## src/rtl/background_fetch.sv

```systemverilog
// Background fetch: maps drawX/drawY plus a per-frame horizontal scroll onto a background ROM address and aligns the
// returned palette index with delayed sync/valid. Optional transparent-key flag is built when BG_KEY_EN is defined.
module background_fetch #(
  parameter int IMG_W       = 320,
  parameter int IMG_H       = 240,
  parameter int SCALE_SHIFT = 1,
  parameter int ADDR_W      = 17,
  parameter int ROM_LAT     = 1
`ifdef BG_KEY_EN
  , parameter int KEY_IDX   = 0
`endif
) (
  input  logic              pixel_clk,
  input  logic              reset,
  input  logic [9:0]        drawX,
  input  logic [9:0]        drawY,
  input  logic              active_nblank,
  input  logic              hsync_in,
  input  logic              vsync_in,
  input  logic              scroll_en,
  input  logic [3:0]        scroll_step,
  output logic [ADDR_W-1:0] rom_addr,
  input  logic [3:0]        rom_q,
  output logic [3:0]        index,
  output logic              pix_valid,
  output logic              hsync_out,
  output logic              vsync_out,
  output logic              key_hit
);

  localparam int CW = 11;
  localparam logic [CW-1:0] IMG_W_C = CW'(IMG_W);
  localparam logic [CW-1:0] IMG_H_C = CW'(IMG_H);

  logic              vsync_prev_q;
  logic [CW-1:0]     x_off_q, x_off_d, x_sum;
  logic              frame_start;
  logic [CW-1:0]     sx_raw, sx, sy;
  logic              in_img;
  logic [ADDR_W-1:0] rom_addr_q, rom_addr_d;
  logic [ROM_LAT:0]  valid_q, hs_q, vs_q;
  logic              unused_bits;

  assign unused_bits = ^{drawX, drawY};

  // Scroll offset only moves on the falling edge of vsync so a frame is never torn.
  always_comb begin
    frame_start = vsync_prev_q & ~vsync_in;
    x_sum       = x_off_q + CW'(scroll_step);
    x_off_d     = x_off_q;
    if (frame_start && scroll_en) begin
      x_off_d = (x_sum >= IMG_W_C) ? (x_sum - IMG_W_C) : x_sum;
    end
  end

  // Stage 0 uses the pre-update x_off, so a forced frame_start on a visible pixel sees the old offset.
  always_comb begin
    sx_raw     = CW'(drawX >> SCALE_SHIFT) + x_off_q;
    sx         = (sx_raw >= IMG_W_C) ? (sx_raw - IMG_W_C) : sx_raw;
    sy         = CW'(drawY >> SCALE_SHIFT);
    in_img     = active_nblank && (sy < IMG_H_C);
    rom_addr_d = rom_addr_q;
    if (in_img) begin
      rom_addr_d = ADDR_W'(sy) * ADDR_W'(IMG_W) + ADDR_W'(sx);
    end
  end

  always_ff @(posedge pixel_clk) begin
    if (reset) begin
      vsync_prev_q <= 1'b1;
      x_off_q      <= '0;
      rom_addr_q   <= '0;
      valid_q      <= '0;
      hs_q         <= '1;
      vs_q         <= '1;
    end else begin
      vsync_prev_q <= vsync_in;
      x_off_q      <= x_off_d;
      rom_addr_q   <= rom_addr_d;
      valid_q      <= {valid_q[ROM_LAT-1:0], in_img};
      hs_q         <= {hs_q[ROM_LAT-1:0], hsync_in};
      vs_q         <= {vs_q[ROM_LAT-1:0], vsync_in};
    end
  end

  // pix_valid qualifies index on the same cycle; there is no backpressure, every valid cycle is consumed.
  assign rom_addr  = rom_addr_q;
  assign pix_valid = valid_q[ROM_LAT];
  assign index     = pix_valid ? rom_q : 4'd0;
  assign hsync_out = hs_q[ROM_LAT];
  assign vsync_out = vs_q[ROM_LAT];

`ifdef BG_KEY_EN
  assign key_hit = pix_valid && (index == 4'(KEY_IDX));
`else
  assign key_hit = 1'b0;
`endif

endmodule

```

## config.mk

```make
export PLATFORM = asap7
export DESIGN_NAME = background_fetch
export DESIGN_NICKNAME = d
export VERILOG_FILES = /design/src/rtl/background_fetch.sv
export SDC_FILE = /design/constraint.sdc
export NUM_CORES = 1
export LEC_CHECK = 0
export BUFFER_PORTS_ARGS = -buffer_cell BUFx4_ASAP7_75t_R
export CORE_ASPECT_RATIO = 0.9
export CORE_UTILIZATION = 55
export CORNER = WC
export CTS_CLUSTER_DIAMETER = 20
export DETAILED_ROUTE_END_ITERATION = 10
export GPL_TIMING_DRIVEN = 0
export PLACE_DENSITY = 0.79
export SYNTH_ARGS = -nofsm -noshare
export SYNTH_HDL_FRONTEND = slang
export SYNTH_SLANG_ARGS = --single-unit
```

## constraint.sdc

```tcl
# times in ps, capacitances in fF
create_clock -name pixel_clk -period 1840 [get_ports pixel_clk]
set_input_delay 552 -clock pixel_clk [delete_from_list [all_inputs] [get_ports pixel_clk]]
set_output_delay 552 -clock pixel_clk [all_outputs]
set_load 1 [all_outputs]
```

## asap7_excerpts/config.mk

```make
# From asap7/config.mk (excerpt)
# The design's config.mk overrides what is set with ?=.
export DONT_USE_CELLS          = *x1p*_ASAP7* *xp*_ASAP7*
export DONT_USE_CELLS          += SDF* ICG*
export IO_PLACER_H             ?= M4
export IO_PLACER_V             ?= M5
export PLACE_DENSITY ?= 0.60
export MIN_ROUTING_LAYER       ?= M2
export MIN_CLK_ROUTING_LAYER   ?= M4
export MAX_ROUTING_LAYER       ?= M7
```

## asap7_excerpts/tech.lef

```lef
# From asap7/lef/asap7_tech_1x_201209.lef (excerpt)
LAYER M2
  TYPE ROUTING ;
  DIRECTION HORIZONTAL ;
  WIDTH 0.018 ;
  PITCH 0.045 0.036 ;
END M2
LAYER M3
  TYPE ROUTING ;
  DIRECTION VERTICAL ;
  PITCH 0.036 ;
  WIDTH 0.018 ;
END M3
LAYER M4
  TYPE ROUTING ;
  DIRECTION HORIZONTAL ;
  PITCH 0.048 ;
  WIDTH 0.024 ;
END M4
LAYER M5
  TYPE ROUTING ;
  DIRECTION VERTICAL ;
  PITCH 0.048 ;
  WIDTH 0.024 ;
END M5
LAYER M6
  TYPE ROUTING ;
  DIRECTION HORIZONTAL ;
  PITCH 0.064 ;
  WIDTH 0.032 ;
END M6
LAYER M7
  TYPE ROUTING ;
  DIRECTION VERTICAL ;
  PITCH 0.064 ;
  WIDTH 0.032 ;
  TYPE ROUTING ;
  DIRECTION VERTICAL ;
END M7
# From asap7/lef/asap7sc7p5t_28_R_1x_220121a.lef (excerpt)
SITE asap7sc7p5t
  CLASS CORE ;
  SIZE 0.054 BY 0.270 ;
END asap7sc7p5t
```

## asap7_excerpts/setRC.tcl

```tcl
# From asap7/setRC.tcl (excerpt)
# kohm/um and fF/um, for estimates until the routed wires are extracted.
set_layer_rc -layer M2 -resistance 4.62311E-02 -capacitance 1.84542E-01
set_layer_rc -layer M3 -resistance 3.63251E-02 -capacitance 1.53955E-01
set_layer_rc -layer M4 -resistance 2.03083E-02 -capacitance 1.89434E-01
set_layer_rc -layer M5 -resistance 1.93005E-02 -capacitance 1.71593E-01
set_layer_rc -layer M6 -resistance 1.18619E-02 -capacitance 1.76146E-01
set_layer_rc -layer M7 -resistance 1.25311E-02 -capacitance 1.47030E-01
set_wire_rc -signal -resistance 3.23151E-02 -capacitance 1.73323E-01
set_wire_rc -clock -resistance 5.13971E-02 -capacitance 1.44549E-01
```

## asap7_excerpts/cells.lib

```liberty
/* Parts of the Liberty data used for synthesis and timing (excerpt, values as in the source).
   Cells: for some kinds of gate, the type with the most instances after synthesis of run 1. Some
   cells of the worst setup path after layout of run 1 are included. Delay tables are given for some
   arcs of that path, cut to the rows and columns near its slews and loads. Of an arc's conditions,
   only those that set its delay on the path are kept. Units and nominal conditions, the same in
   each file, are given once. Everything else is left out. */
/* asap7/lib/NLDM/asap7sc7p5t_AO_RVT_SS_nldm_211120.lib.gz */
library (asap7sc7p5t_AO_RVT_SS_nldm_211120) {
  delay_model : table_lookup;
  capacitive_load_unit (1,ff);
  leakage_power_unit : "1pW";
  time_unit : "1ps";
  voltage_unit : "1V";
  nom_temperature : 100;
  nom_voltage : 0.63;
  operating_conditions (PVT_0P63V_100C) {
    process : 1;
    temperature : 100;
    voltage : 0.63;
  }
  lu_table_template (delay_template_7x7_x1) {
    variable_1 : input_net_transition;
    variable_2 : total_output_net_capacitance;
  }
  cell (AO21x2_ASAP7_75t_R) {
    area : 0.10206;
    pin (Y) {
      direction : output;
      function : "(A1 * A2) + (B)";
      timing () {
        related_pin : "A2";
        timing_sense : positive_unate;
        timing_type : combinational;
        cell_rise (delay_template_7x7_x1) {
          index_1 ("20, 40");
          index_2 ("2.88, 5.76");
          values ( \
            "39.844, 49.9204", \
            "46.1308, 56.1774" \
          );
        }
      }
    }
    pin (A1) {
      direction : input;
      capacitance : 0.514953;
      rise_capacitance : 0.514953;
      fall_capacitance : 0.508024;
    }
    pin (A2) {
      direction : input;
      capacitance : 0.529686;
      rise_capacitance : 0.529686;
      fall_capacitance : 0.529582;
    }
    pin (B) {
      direction : input;
      capacitance : 0.530288;
      rise_capacitance : 0.526534;
      fall_capacitance : 0.530288;
    }
  }
}
/* asap7/lib/NLDM/asap7sc7p5t_INVBUF_RVT_SS_nldm_220122.lib.gz */
library (asap7sc7p5t_INVBUF_RVT_SS_nldm_211120) {
  lu_table_template (delay_template_7x7_x1) {
    variable_1 : input_net_transition;
    variable_2 : total_output_net_capacitance;
  }
  cell (BUFx4_ASAP7_75t_R) {
    area : 0.10206;
    pin (Y) {
      direction : output;
      function : "A";
      timing () {
        related_pin : "A";
        timing_sense : positive_unate;
        timing_type : combinational;
        cell_fall (delay_template_7x7_x1) {
          index_1 ("5, 10");
          index_2 ("2.88, 5.76");
          values ( \
            "39.754, 45.3062", \
            "41.3493, 46.899" \
          );
        }
      }
    }
    pin (A) {
      direction : input;
      capacitance : 0.511385;
      rise_capacitance : 0.511385;
      fall_capacitance : 0.510635;
    }
  }
  cell (INVx1_ASAP7_75t_R) {
    area : 0.04374;
    leakage_power () {
      value : 707.158;
    }
    pin (Y) {
      direction : output;
      function : "!A";
    }
    pin (A) {
      direction : input;
      capacitance : 0.578766;
      rise_capacitance : 0.578766;
      fall_capacitance : 0.578112;
    }
  }
}
/* asap7/lib/NLDM/asap7sc7p5t_OA_RVT_SS_nldm_211120.lib.gz */
library (asap7sc7p5t_OA_RVT_SS_nldm_211120) {
  lu_table_template (delay_template_7x7_x1) {
    variable_1 : input_net_transition;
    variable_2 : total_output_net_capacitance;
  }
  cell (OA211x2_ASAP7_75t_R) {
    area : 0.11664;
    pin (Y) {
      direction : output;
      function : "(A1 * B * C) + (A2 * B * C)";
      timing () {
        related_pin : "C";
        timing_sense : positive_unate;
        timing_type : combinational;
        when : "(A1 * A2 * B)";
        cell_fall (delay_template_7x7_x1) {
          index_1 ("20, 40");
          index_2 ("1.44, 2.88");
          values ( \
            "60.2558, 66.5479", \
            "67.6786, 73.9354" \
          );
        }
      }
    }
    pin (A1) {
      direction : input;
      capacitance : 0.452518;
      rise_capacitance : 0.450054;
      fall_capacitance : 0.452518;
    }
    pin (A2) {
      direction : input;
      capacitance : 0.481403;
      rise_capacitance : 0.481403;
      fall_capacitance : 0.480953;
    }
    pin (B) {
      direction : input;
      capacitance : 0.364942;
      rise_capacitance : 0.364942;
      fall_capacitance : 0.359935;
    }
    pin (C) {
      direction : input;
      capacitance : 0.375156;
      rise_capacitance : 0.375156;
      fall_capacitance : 0.368269;
    }
  }
}
/* asap7/lib/NLDM/asap7sc7p5t_SEQ_RVT_SS_nldm_220123.lib */
library (asap7sc7p5t_SEQ_RVT_SS_nldm_220123) {
  cell (DFFHQNx1_ASAP7_75t_R) {
    area : 0.2916;
    leakage_power () {
      value : 3148.24;
    }
    pin (QN) {
      direction : output;
      function : "IQN";
    }
    pin (CLK) {
      direction : input;
      capacitance : 0.446638;
      rise_capacitance : 0.446567;
      fall_capacitance : 0.446638;
    }
    pin (D) {
      direction : input;
      capacitance : 0.524726;
      rise_capacitance : 0.524726;
      fall_capacitance : 0.518657;
    }
    ff (IQN,IQNN) {
      clocked_on : "CLK";
      next_state : "!D";
    }
  }
}
/* asap7/lib/NLDM/asap7sc7p5t_SIMPLE_RVT_SS_nldm_211120.lib.gz */
library (asap7sc7p5t_SIMPLE_RVT_SS_nldm_211120) {
  lu_table_template (delay_template_7x7_x1) {
    variable_1 : input_net_transition;
    variable_2 : total_output_net_capacitance;
  }
  cell (AND2x2_ASAP7_75t_R) {
    area : 0.08748;
    leakage_power () {
      value : 2258.46;
    }
    pin (Y) {
      direction : output;
      function : "(A * B)";
      timing () {
        related_pin : "B";
        timing_sense : positive_unate;
        timing_type : combinational;
        cell_fall (delay_template_7x7_x1) {
          index_1 ("10, 20, 40");
          index_2 ("1.44, 2.88");
          values ( \
            "30.1334, 34.8366", \
            "33.7086, 38.4094", \
            "40.9098, 45.5245" \
          );
        }
      }
    }
    pin (A) {
      direction : input;
      capacitance : 0.447496;
      rise_capacitance : 0.447496;
      fall_capacitance : 0.437154;
    }
    pin (B) {
      direction : input;
      capacitance : 0.490388;
      rise_capacitance : 0.489888;
      fall_capacitance : 0.490388;
    }
  }
  cell (FAx1_ASAP7_75t_R) {
    area : 0.20412;
    pin (CON) {
      direction : output;
      function : "(!A * !B) + (!A * !CI) + (!B * !CI)";
      timing () {
        related_pin : "CI";
        timing_sense : negative_unate;
        timing_type : combinational;
        when : "(!A * B)";
        cell_rise (delay_template_7x7_x1) {
          index_1 ("10, 20");
          index_2 ("1.44, 2.88");
          values ( \
            "38.8267, 57.3897", \
            "41.5366, 60.1928" \
          );
        }
      }
    }
    pin (SN) {
      direction : output;
      function : "(A * B * !CI) + (A * !B * CI) + (!A * B * CI) + (!A * !B * !CI)";
    }
    pin (A) {
      direction : input;
      capacitance : 1.68142;
      rise_capacitance : 1.68142;
      fall_capacitance : 1.67812;
    }
    pin (B) {
      direction : input;
      capacitance : 1.83977;
      rise_capacitance : 1.83875;
      fall_capacitance : 1.83977;
    }
    pin (CI) {
      direction : input;
      capacitance : 1.3961;
      rise_capacitance : 1.3915;
      fall_capacitance : 1.3961;
    }
  }
  cell (NAND2x1_ASAP7_75t_R) {
    area : 0.08748;
    leakage_power () {
      value : 1019.9;
    }
    pin (Y) {
      direction : output;
      function : "(!A) + (!B)";
    }
    pin (A) {
      direction : input;
      capacitance : 0.924899;
      rise_capacitance : 0.924899;
      fall_capacitance : 0.89242;
    }
    pin (B) {
      direction : input;
      capacitance : 0.924444;
      rise_capacitance : 0.924352;
      fall_capacitance : 0.924444;
    }
  }
  cell (XNOR2x1_ASAP7_75t_R) {
    area : 0.17496;
    pin (Y) {
      direction : output;
      function : "(A * B) + (!A * !B)";
      timing () {
        related_pin : "A";
        timing_sense : positive_unate;
        timing_type : combinational;
        when : "B";
        cell_rise (delay_template_7x7_x1) {
          index_1 ("20, 40");
          index_2 ("0.72, 1.44");
          values ( \
            "32.1483, 35.2564", \
            "38.2781, 41.4944" \
          );
        }
      }
    }
    pin (A) {
      direction : input;
      capacitance : 1.3931;
      rise_capacitance : 1.38115;
      fall_capacitance : 1.3931;
    }
    pin (B) {
      direction : input;
      capacitance : 1.40192;
      rise_capacitance : 1.39616;
      fall_capacitance : 1.40192;
    }
  }
  cell (XNOR2x2_ASAP7_75t_R) {
    area : 0.16038;
    leakage_power () {
      value : 3279.96;
    }
    pin (Y) {
      direction : output;
      function : "(A * B) + (!A * !B)";
    }
    pin (A) {
      direction : input;
      capacitance : 0.902191;
      rise_capacitance : 0.901377;
      fall_capacitance : 0.902191;
    }
    pin (B) {
      direction : input;
      capacitance : 0.858791;
      rise_capacitance : 0.858791;
      fall_capacitance : 0.773648;
    }
  }
}
```

==> Word level (Yosys, flattened, before mapping) <==
Cells that the tools add are included.
{ "classes": {"n_addsub": 5, "multipliers": 1, "order_cmp": 3, "mux": 3, "bitwise": 2, "reduce_logical": 2} }
{ "op_table": {"columns": ["cell", "count"], "rows": [
  ["11-bit by 9-bit greater-or-equal comparator with 1-bit output (second input constant)", 2],
  ["11-bit 2-to-1 mux", 2],
  ["11-bit by 9-bit subtractor with 11-bit output (second input constant)", 2],
  ["17-bit by 11-bit adder with 17-bit output", 1],
  ["11-bit by 4-bit adder with 11-bit output", 1],
  ["9-bit by 11-bit adder with 11-bit output", 1],
  ["9-bit by 3-bit multiplier with 11-bit output (second input constant)", 1],
  ["9-bit by 8-bit less-than comparator with 1-bit output (second input constant)", 1],
  ["4-bit 2-to-1 mux", 1],
  ["1-bit logical AND", 2],
  ["1-bit bitwise AND", 1],
  ["1-bit NOT", 1]
]} }
{ "totals": {"reg_bits": 35, "out_inout_bits": 25} }

==> Depth between registers and ports, before layout <==
Gate-level depths: netlist of run 1.
{ "logic_depth": {"ltp_word": 4, "depth_mapped": 18, "mapped_depth_nobuf": 18} }

==> Worst setup path before layout of run 1 <==
OpenSTA, ideal clock, no wires.
{ "synth_path": {"path_kind": "input-to-reg", "start": "in drawX[1]", "end": "reg rom_addr_q[10] (netlist: rom_addr[10])", "t_arrival_ps": 1274.8, "required_time_ps": 1813.1, "slack_ps": 538.3, "stages": 17, "cell_sequence": "AND2x2 FAx1 INVx1 OA211x2 OA31x2 OR2x2 XNOR2x2 AO21x1 AND2x2 XNOR2x2 AND2x2 FAx1 OA211x2 AO21x2 XNOR2x1 OA211x2 BUFx6f"} }
{ "synth_between": {"elab_chain_len": 4, "elab_cells_between_ends": 5} }
{ "synth_rtl": {"columns": ["element", "line", "rtl"], "rows": [
  ["from (decl)", "15", "input logic [9:0] drawX,"],
  ["9-bit by 11-bit adder with 11-bit output *", "58", "sx_raw = CW'(drawX >> SCALE_SHIFT) + x_off_q;"],
  ["11-bit by 9-bit subtractor with 11-bit output or 11-bit by 9-bit greater-or-equal comparator with 1-bit output (tied branches)", "59", "sx = (sx_raw >= IMG_W_C) ? (sx_raw - IMG_W_C) : sx_raw;"],
  ["11-bit 2-to-1 mux *", "59", null],
  ["17-bit by 11-bit adder with 17-bit output *", "64", "rom_addr_d = ADDR_W'(sy) * ADDR_W'(IMG_W) + ADDR_W'(sx);"],
  ["to (signal assigned)", "79", "rom_addr_q <= rom_addr_d;"],
  ["to (decl)", "40", "logic [ADDR_W-1:0] rom_addr_q, rom_addr_d;"]
]} }
Mark *: on every way between the ends. The rest lies on a longest branch, timed or not.
A chain may end at the register's enable or synchronous reset.

==> Final worst setup path of run 1 <==
Same ends and word-level chain as after synthesis.

==> Use of the excerpt's cells after synthesis of run 1 <==
{ "synth_cell_usage": {"columns": ["cell_type", "count", "area_um2"], "rows": [
  ["INVx1", 54, 2.362],
  ["DFFHQNx1", 34, 9.914],
  ["NAND2x1", 29, 2.537],
  ["AND2x2", 28, 2.449],
  ["XNOR2x2", 27, 4.330],
  ["OA211x2", 24, 2.799],
  ["FAx1", 10, 2.041],
  ["XNOR2x1", 4, 0.700],
  ["AO21x2", 2, 0.204],
  ["types not in the excerpt (35)", 176, 20.470],
  ["all cells", 388, 47.808]
]} }

==> Worst setup path after layout of run 1, arc by arc <==
Extracted parasitics: loads include the wires, and delays are computed at the effective capacitance, not at the whole load.
{ "layout_path_start": {"path_kind": "input-to-reg", "input_arrival_ps": 552.0} }
{ "layout_path_arcs": {"columns": ["cell_type", "pins", "edges", "wire_delay_in_ps", "input_transition_ps", "load_cap_fF", "arc_delay_ps"], "rows": [
  ["BUFx4", "A to Y", "fall to fall", 0.0, 0.1, 2.18, 36.8],
  ["AND2x2", "B to Y", "fall to fall", 0.2, 18.5, 2.14, 35.4],
  ["FAx1", "CI to CON", "fall to rise", 0.1, 19.5, 1.72, 45.0],
  ["INVx1", "A to Y", "rise to fall", 0.1, 80.2, 1.34, 31.2],
  ["OA211x2", "C to Y", "fall to fall", 0.0, 32.9, 1.66, 65.9],
  ["OA31x2", "A3 to Y", "fall to fall", 0.1, 25.2, 1.85, 42.9],
  ["OR2x2", "A to Y", "fall to fall", 0.2, 22.9, 1.90, 41.7],
  ["XNOR2x2", "B to Y", "fall to rise", 0.1, 20.0, 4.18, 56.2],
  ["AO21x1", "A2 to Y", "rise to rise", 0.2, 39.6, 3.47, 53.1],
  ["AND2x2", "A to Y", "rise to rise", 0.2, 57.4, 1.68, 41.4],
  ["XNOR2x2", "B to Y", "rise to fall", 0.1, 21.6, 1.38, 56.1],
  ["AND2x2", "B to Y", "fall to fall", 0.0, 18.3, 1.44, 33.1],
  ["FAx1", "CI to CON", "fall to rise", 0.1, 15.4, 1.65, 43.0],
  ["OA211x2", "A1 to Y", "rise to rise", 0.1, 77.7, 3.49, 67.5],
  ["AO21x2", "A2 to Y", "rise to rise", 0.3, 38.1, 4.13, 49.6],
  ["XNOR2x1", "A to Y", "rise to rise", 0.7, 38.3, 0.63, 37.3],
  ["OA211x2", "A2 to Y", "rise to rise", 0.1, 25.9, 1.16, 42.1],
  ["BUFx6f", "A to Y", "rise to rise", 0.1, 20.9, 0.61, 23.4]
]} }
{ "layout_capture": {"t_arrival_ps": 1356.8, "required_time_ps": 1901.0, "slack_ps": 544.2} }

==> qor.txt, run 1 <==
Status: finished, final reports clean
Via density: 6.63
# clock sinks: 34
Setup WS pre-CTS: 454 ps
Clock Latency Late Sink: 79 ps
Slew Limit Fails: 0
Share of the synthesized area in the top cell type: 20.7%
Fin worst setup slack: 544 ps
Worst setup SP type: primary input
Unrepaired setup endpoints after global routing: no
Buffer depth of the longest clock path: 2
Max stage delay on crit path: 68 ps
Synth cell types: 44
Post-DP HPWL: 699 µm
CP cell instances: BUFx4, AND2x2, FAx1, INVx1, OA211x2, OA31x2, OR2x2, XNOR2x2, AO21x1, AND2x2, XNOR2x2, AND2x2, FAx1, OA211x2, AO21x2, XNOR2x1, OA211x2, BUFx6f
Pwr Density: 881 nW/µm²
Row count: 32
Final Non-Filler Cells: 514
Final setup vio count: 0
Hold crit path type: flip-flop to flip-flop
Ys flop type: DFFHQNx1
Pin count of the biggest net entering global routing: 13
Post-CTS resize count: 0
Crit path time final: 1296 ps
Via count: 3408
Seq/Total Area, Yosys: 20.7%
H-tree depth: 2
Die width: 11.8 µm
Warnings from Yosys: 1
TNS Setup: 0 ps
Initial DRC Count: 56
Synthesized Nets: 432
Die Y-Extent: 10.8 µm
Reg clk slew, reported paths: 57 ps
Period utilization: 70.4%
Setup crit end kind: flip-flop
Worst slew margin: 29.2%
Yosys reg bits: 34
Arr. time, crit path: 1357 ps
Fraction of layout cells with a size suffix above 1: 49.8%
Ports: 59
Worst Skew: 7.32 ps
Max_cap viols: 0
DRT Wirelength: 830 µm
Average wire per standard cell: 1.61 µm
# port buffers: 54
Largest area contributor in the netlist: DFFHQNx1
Core area: 84.4 µm²
WP data required: 1901 ps
Least-Margin Pin Slew: 227 ps
Post-synthesis cell count: 388
CP max stage cell: OA211x2
Ranking of synthesized cells by area: DFFHQNx1 (21%), XNOR2x2 (9.1%), OA211x2 (5.9%), NAND2x1 (5.3%), AND2x2 (5.1%)
CTS tree: done
Ant. Diodes: 0
Static leakage: 0.715 µW
FMAX: 772 MHz
Placed Cells: 506
Post-route DRC: 0
Global-route wire length before repair: 1360 µm
Number of routed nets with antenna violations: 0
Mapped Area: 47.8 µm²
CP max FO: 6
Clk root buf: BUFx2
Layout area overhead: 16.7%
Postcts setup bufs: 0
CP Class: primary input to flip-flop
Gr usage total: 7.89%
# hold bufs at CTS: 0
Async S/R FF share, synth: 0%
Final hold violations: 0
Gpl congestion: 0.558
Die area: 128 µm²
Global route overflow: 0
Number of global-route vias before repair: 3243
Detailed Routing Iterations Pass 1: 4
Peak VDD IR: 0.360 mV
Total power: 49.1 µW
Avg Cell Area, Syn: 0.123 µm²
Initial Util: 56.6%
Inserted Clock Buffers: 5
Final nets: 493
==> routing by layer <==
| metal | part of all wire, % | global-route usage [%] | vias up | wire length [µm] |
|---|---|---|---|---|
| M3 | 51 | 16.5 | 142 | 425 |
| M2 | 37 | 17.0 | 1826 | 309 |
| M7 | 0 | 0 | - | 0 |
| M1 | - | - | 1403 | - |
| M6 | 0 | 0 | 0 | 0 |
| M5 | 3.9 | 2.48 | 0 | 32 |
| M4 | 7.6 | 2.28 | 37 | 63 |
==> critical path: cells and delay by family <==
family,cells,cell delay [ps]
buffers and inverters,3,91
adders and majority gates,2,88
xor gates and xnor gates,3,150
AOI/OAI and AO/OA,6,321
and+or+nand+nor,4,152
==> power breakdown <==
group	switching [µW]	leakage, µW	internal [µW]
Sequential	0.528	0.0934	18.5
Combinational	9.34	0.613	10.8
Clock	6.40	0.00860	2.86
==> final timing paths <==
check	startpoint	endpoint	slack [ps]	depth (start not counted)
setup reg to reg	x_off_q[0]	rom_addr[10]	921	18
hold / removal	hs_q[0]	hs_q[1]	68	1
hold reg to reg	hs_q[0]	hs_q[1]	68	1
setup / recovery	drawX[1]	rom_addr[10]	544	18
==> layout by cell type (no fill, tap or decap), drive strengths merged, types with 9 or more instances in the layout <==
cell,Yosys,final
OA31,9,9
AND2,29,29
FA,10,10
BUF,26,85
NAND2,29,29
DFFHQN,34,34
AND3,13,13
AO21,13,13
OA211,24,24
INV,57,60
OR2,10,10
OR3,23,23
XNOR2,31,31
==> cell type report <==
| type | count | area, µm² |
|---|---|---|
| clock inverters | 3 | 0.248 |
| clock buffers | 5 | 0.365 |
| well taps | 64 | 1.87 |
| inverters | 57 | 2.55 |
| flip-flops and latches | 34 | 9.91 |
| multi-input cells | 270 | 33.3 |
| tie cells | 1 | 0.0437 |
| fillers | 466 | 28.6 |
| plain buffers | 26 | 2.04 |
| repair buffers | 54 | 5.51 |
==> flip-flops by register name (all words and copies together) (netlist names) <==
register  count
vs_q          2
valid_q       2
x_off_q      11
rom_addr     17
hs_q          2
==> cells in the mapped netlist (2+ instances only) <==
master / number
AND2x2: 28
AND3x1: 13
AO211x2: 5
AO21x1: 11
AO21x2: 2
AO221x1: 3
AO22x1: 2
AO31x2: 3
AO32x1: 3
AOI211x1: 4
AOI21x1: 5
BUFx2: 24
BUFx6f: 2
DFFHQNx1: 34
FAx1: 10
INVx1: 54
INVx2: 2
MAJx2: 4
NAND2x1: 29
NAND3x1: 2
NOR2x1: 7
NOR3x1: 5
OA211x2: 24
OA21x2: 8
OA22x2: 3
OA31x2: 9
OAI21x1: 6
OR2x2: 10
OR3x1: 23
OR4x1: 5
XNOR2x1: 4
XNOR2x2: 27
XOR2x2: 6
==> metrics by stage <==
| step | hold slack [ps] | cell area [µm²] | util (%) |
|---|---|---|---|
| CTS | 67.9 | 55.8 | 66.1 |
| detailed placement | 69.0 | 55.2 | 65.3 |
| finish | 67.6 | 55.8 | 66.1 |
| floorplan | 67.4 | 47.8 | - |
| global placement | 68.1 | 55.2 | 65.3 |
| global route | 70.2 | 55.8 | 66.1 |
==> cell families (layout without fill, tap and decap cells) <==
group	Yosys count	after routing	synth area share (%)
AND/OR/NAND/NOR	127	127	24.8
AO/OA/AOI/OAI	92	92	26.9
buffers and inverters	83	145	9.61
XOR/XNOR	37	37	12.5
flip-flops	34	34	20.7
adder cells (fa/ha/maj)	14	14	5.37
other	1	1	0.0915
(Power assumes the default switching activity.)
==> run 2: changes to the inputs <==
--- a/config.mk
+++ b/config.mk
@@ -7,12 +7,12 @@
 export LEC_CHECK = 0
 export BUFFER_PORTS_ARGS = -buffer_cell BUFx4_ASAP7_75t_R
 export CORE_ASPECT_RATIO = 0.9
-export CORE_UTILIZATION = 55
+export CORE_UTILIZATION = 53
 export CORNER = WC
 export CTS_CLUSTER_DIAMETER = 20
 export DETAILED_ROUTE_END_ITERATION = 10
 export GPL_TIMING_DRIVEN = 0
-export PLACE_DENSITY = 0.79
+export PLACE_DENSITY = 0.8
 export SYNTH_ARGS = -nofsm -noshare
 export SYNTH_HDL_FRONTEND = slang
 export SYNTH_SLANG_ARGS = --single-unit
==> constraint.sdc (replaced) <==
# times in ps, capacitances in fF
create_clock -name pixel_clk -period 1140 [get_ports pixel_clk]
set_input_delay 342 -clock pixel_clk [delete_from_list [all_inputs] [get_ports pixel_clk]]
set_output_delay 342 -clock pixel_clk [all_outputs]
set_load 1 [all_outputs]
==> run 2 against run 1 <==
Sequential share of layout area hardly changed; worst setup slack worse by 490 ps; sequential power grew 61%; combinational power is 59% higher; highest routed layer unchanged.
==> qor.txt, run 2 (synthesis gave the netlist of run 1 again) <==
Status: finished, final reports clean
Pin count of the biggest net entering global routing: 13
# clock sinks: 34
Worst setup SP type: primary input
Worst slew margin: 29.1%
R2R cell count: 18
Max_cap viols: 0
Crit path time final: 1086 ps
Fraction of layout cells with a size suffix above 1: 49.8%
Hold crit path type: flip-flop to flip-flop
Buffer depth of the longest clock path: 2
Reg clk slew, reported paths: 56 ps
Post-DP HPWL: 688 µm
Gpl congestion: 0.554
Final hold violations: 0
DRT Wirelength: 822 µm
Slew Limit Fails: 0
Via count: 3454
Detailed Routing Iterations Pass 1: 2
Postcts setup bufs: 0
# hold bufs at CTS: 0
Initial DRC Count: 111
Worst Setup SP: drawX[1]
Global-route wire length before repair: 1420 µm
Final Non-Filler Cells: 516
CP max FO: 6
Beginning of the worst register-to-register path: x_off_q[0]
FMAX: 921 MHz
Clk root buf: BUFx2
Number of global-route vias before repair: 3330
Global route overflow: 0
Worst reg2reg endpoint: rom_addr[10]
Fin util: 63.1%
Post-CTS resize count: 0
Clock Latency Late Sink: 81 ps
Core area: 88.5 µm²
Crit path to: rom_addr[10]
H-tree depth: 2
Least-Margin Pin Slew: 227 ps
CTS tree: done
Period utilization: 95.2%
Die Y-Extent: 11.0 µm
Ant. Diodes: 0
CP Class: primary input to flip-flop
Via density: 6.69
Post-Layout Inst Area: 55.9 µm²
Fillers: 505
Peak VDD IR: 0.710 mV
Average wire per standard cell: 1.59 µm
Dpl cell area: 55.2 µm²
Static leakage: 0.715 µW
Arr. time, crit path: 1147 ps
Total power: 79.2 µW
TNS Setup: 0 ps
Setup crit end kind: flip-flop
FF-to-FF setup slack: 215 ps
Layout area overhead: 16.8%
Initial Util: 54.0%
Number of routed nets with antenna violations: 0
Placed Cells: 508
Worst hold stages: 1
Unrepaired setup endpoints after global routing: no
Die area: 132 µm²
# port buffers: 54
Final nets: 493
Most frequent cells in the layout: INVx1 (54), BUFx4 (54), DFFHQNx1 (34), NAND2x1 (29), BUFx2 (29)
Gr usage total: 7.87%
Row count: 33
Worst Skew: 7.57 ps
Final setup vio count: 0
Inserted Clock Buffers: 5
Pwr Density: 1420 nW/µm²
WP data required: 1202 ps
Ports: 59
Max reg flops: 17
Post-route DRC: 0
Die width: 12.0 µm
[run 2: cell counts in the layout (fill, tap and decap cells not counted)]
No cell type changed its count.
[run 2: power by group]
part / total (µW) / switching [µW] / internal, µW
registers: 30.8 / 0.859 / 29.8
logic: 33.1 / 15.1 / 17.5
clock network: 15.2 / 10.6 / 4.63
total: 79.2 / 26.5 / 51.9
[run 2: worst min-delay path by stage]
stage | startpoint | end | slack, ps
final | hs_q[0] | hs_q[1] | 68
after global routing | hs_q[0] | hs_q[1] | 70
after CTS | hs_q[0] | hs_q[1] | 69
after detailed placement | hs_q[0] | hs_q[1] | 70
after global placement | hs_q[0] | hs_q[1] | 68
after floorplan | hs_q[0] | hs_q[1] | 67
[run 2: cell type report]
class / count / area, µm² / share of cell area [%]
inverters: 57 / 2.55 / 4.57
clock buffers: 5 / 0.365 / 0.653
tie cells: 1 / 0.0437 / 0.0783
repair buffers: 54 / 5.51 / 9.87
clock inverters: 3 / 0.248 / 0.444
well taps: 66 / 1.92 / 3.45
multi-input cells: 270 / 33.3 / 59.5
plain buffers: 26 / 2.04 / 3.65
flip-flops and latches: 34 / 9.91 / 17.7
[run 2: worst max-delay path, cell delays in order]
cell,delay (ps)
BUFx4,37
AND2x2,35
FAx1,45
INVx1,31
OA211x2,66
OA31x2,43
OR2x2,42
XNOR2x2,56
AO21x1,53
AND2x2,41
XNOR2x2,56
AND2x2,33
FAx1,42
OA211x2,67
AO21x2,50
XNOR2x1,39
OA211x2,43
BUFx6f,23
[run 2: layer usage]
metal	wire [µm]	vias up	GRT usage, %
M4	60	35	2.55
M2	312	1866	16.1
M3	423	151	17.2
M7	0	-	0
M1	-	1402	-
M5	27	0	2.06
M6	0	0	0
[run 2: through the flow]
stage	setup slack [ps]	hold WS, ps
detailed placement	-35.1	70.0
global route	39.1	70.3
global placement	-26.8	67.7
finish	54.5	68.0
floorplan	48.3	67.4
CTS	54.4	69.0
==> run 3: changes to the inputs <==
--- a/config.mk
+++ b/config.mk
@@ -12,7 +12,7 @@
 export CTS_CLUSTER_DIAMETER = 20
 export DETAILED_ROUTE_END_ITERATION = 10
 export GPL_TIMING_DRIVEN = 0
-export PLACE_DENSITY = 0.8
+export PLACE_DENSITY = 0.86
 export SYNTH_ARGS = -nofsm -noshare
 export SYNTH_HDL_FRONTEND = slang
 export SYNTH_SLANG_ARGS = --single-unit
==> run 3 against run 2 <==
Critical path depth is the same; worst setup slack got worse by 4.2 ps; die area is the same; critical endpoint unchanged.
==> qor.txt, run 3 (synthesis gave the netlist of run 1 again) <==
Final setup vio count: 0
FMAX: 918 MHz
Worst Skew: 7.10 ps
Fin Hold WS: 67.8 ps
Ant. Diodes: 0
Worst setup SP type: primary input
# port buffers: 54
Die area: 132 µm²
Fin util: 63.0%
# clock sinks: 34
Fin worst setup slack: 50.3 ps
Post-route DRC: 0
Gpl congestion: 0.561
DRT Wirelength: 855 µm
Final nets: 493
Layout area overhead: 16.7%
Pwr Density: 1410 nW/µm²
Pin count of the biggest net entering global routing: 11
Average wire per standard cell: 1.66 µm
# hold bufs at CTS: 0
Worst slew margin: 26.8%
Number of routed nets with antenna violations: 0
Core area: 88.5 µm²
Initial DRC Count: 90
Postcts setup bufs: 0
Slew Limit Fails: 0
Max_cap viols: 0
CP Class: primary input to flip-flop
Status: finished, final reports clean
Hold crit path type: flip-flop to flip-flop
Setup crit end kind: flip-flop
Arr. time, crit path: 1147 ps
Crit path time final: 1090 ps
Most frequent cells in the layout: INVx1 (54), BUFx4 (54), DFFHQNx1 (34), NAND2x1 (29), BUFx2 (29)
Via density: 6.80
Peak VDD IR: 0.808 mV
Reg clk slew, reported paths: 52 ps
Least-Margin Pin Slew: 234 ps
Global-route wire length before repair: 1460 µm
Detailed Routing Iterations Pass 1: 3
Static leakage: 0.714 µW
Clk root buf: BUFx2
H-tree depth: 2
Number of global-route vias before repair: 3383
WP data required: 1198 ps
Inserted Clock Buffers: 5
Final hold violations: 0
Worst hold stages: 1
Post-CTS resize count: 0
Period utilization: 95.6%
Clock Latency Late Sink: 77 ps
Ports: 59
FF-to-FF setup slack: 218 ps
Post-DP HPWL: 723 µm
Die Y-Extent: 11.0 µm
Via count: 3501
Buffer depth of the longest clock path: 2
Unrepaired setup endpoints after global routing: no
CTS tree: done
Gr usage total: 8.16%
Fraction of layout cells with a size suffix above 1: 49.7%
Initial Util: 54.0%
R2R cell count: 18
Setup WS pre-CTS: -35.2 ps
Global route overflow: 0
Max reg flops: 17
CP max FO: 6
Row count: 33
Die width: 12.0 µm
-- run 3: changes by cell type in the layout (fill, tap and decap cells not counted) --
| cell | previous run | this run |
|---|---|---|
| BUFx4f | 0 | 1 |
| INVx3 | 3 | 2 |
| INVx5 | 1 | 0 |
-- run 3: path summary, 6_finish.rpt --
check	startpoint	to
max	drawX[1]	rom_addr[10]
min reg2reg	hs_q[0]	hs_q[1]
min	hs_q[0]	hs_q[1]
max reg2reg	x_off_q[0]	rom_addr[10]
-- run 3: routing by layer --
metal	vias up	GRT usage, %	routed length (µm)
M7	-	0	0
M6	0	0	0
M5	0	2.19	28
M4	34	2.40	69
M3	164	17.8	444
M2	1902	16.9	313
M1	1401	-	-
-- run 3: per-stage QoR --
step | TNS, ps | total power (µW) | area, µm² | std cells
2_1_floorplan | 0 | 57.2 | 47.8 | 388
3_3_place_gp | -33.1 | 64.6 | 55.2 | 508
3_5_place_dp | -63.1 | 65.2 | 55.2 | 508
4_1_cts | 0 | 78.6 | 55.8 | 515
5_1_grt | 0 | 81.1 | 55.8 | 515
6_report | 0 | 78.4 | 55.8 | 515
-- run 3: critical path: stages --
cell and delay, ps:
BUFx4 37, AND2x2 35, FAx1 44, INVx1 31
OA211x2 67, OA31x2 43, OR2x2 41, XNOR2x2 56
AO21x1 53, AND2x2 41, XNOR2x2 56, AND2x2 34
FAx1 43, OA211x2 68, AO21x2 50, XNOR2x1 38
OA211x2 43, BUFx6f 24
-- run 3: final cells by class --
type	count	area, µm²
multi-input cells	270	33.3
tie cells	1	0.0437
clock inverters	1	0.0729
well taps	66	1.92
inverters	57	2.55
plain buffers	26	2.04
repair buffers	54	5.51
flip-flops and latches	34	9.91
fillers	477	32.7
clock buffers	6	0.481
-- run 3: power breakdown --
part	switching, µW	leakage (µW)	internal [µW]
clock	9.37	0.00766	5.06
combinational	15.1	0.613	17.5
sequential	0.845	0.0934	29.8
total	25.3	0.714	52.4
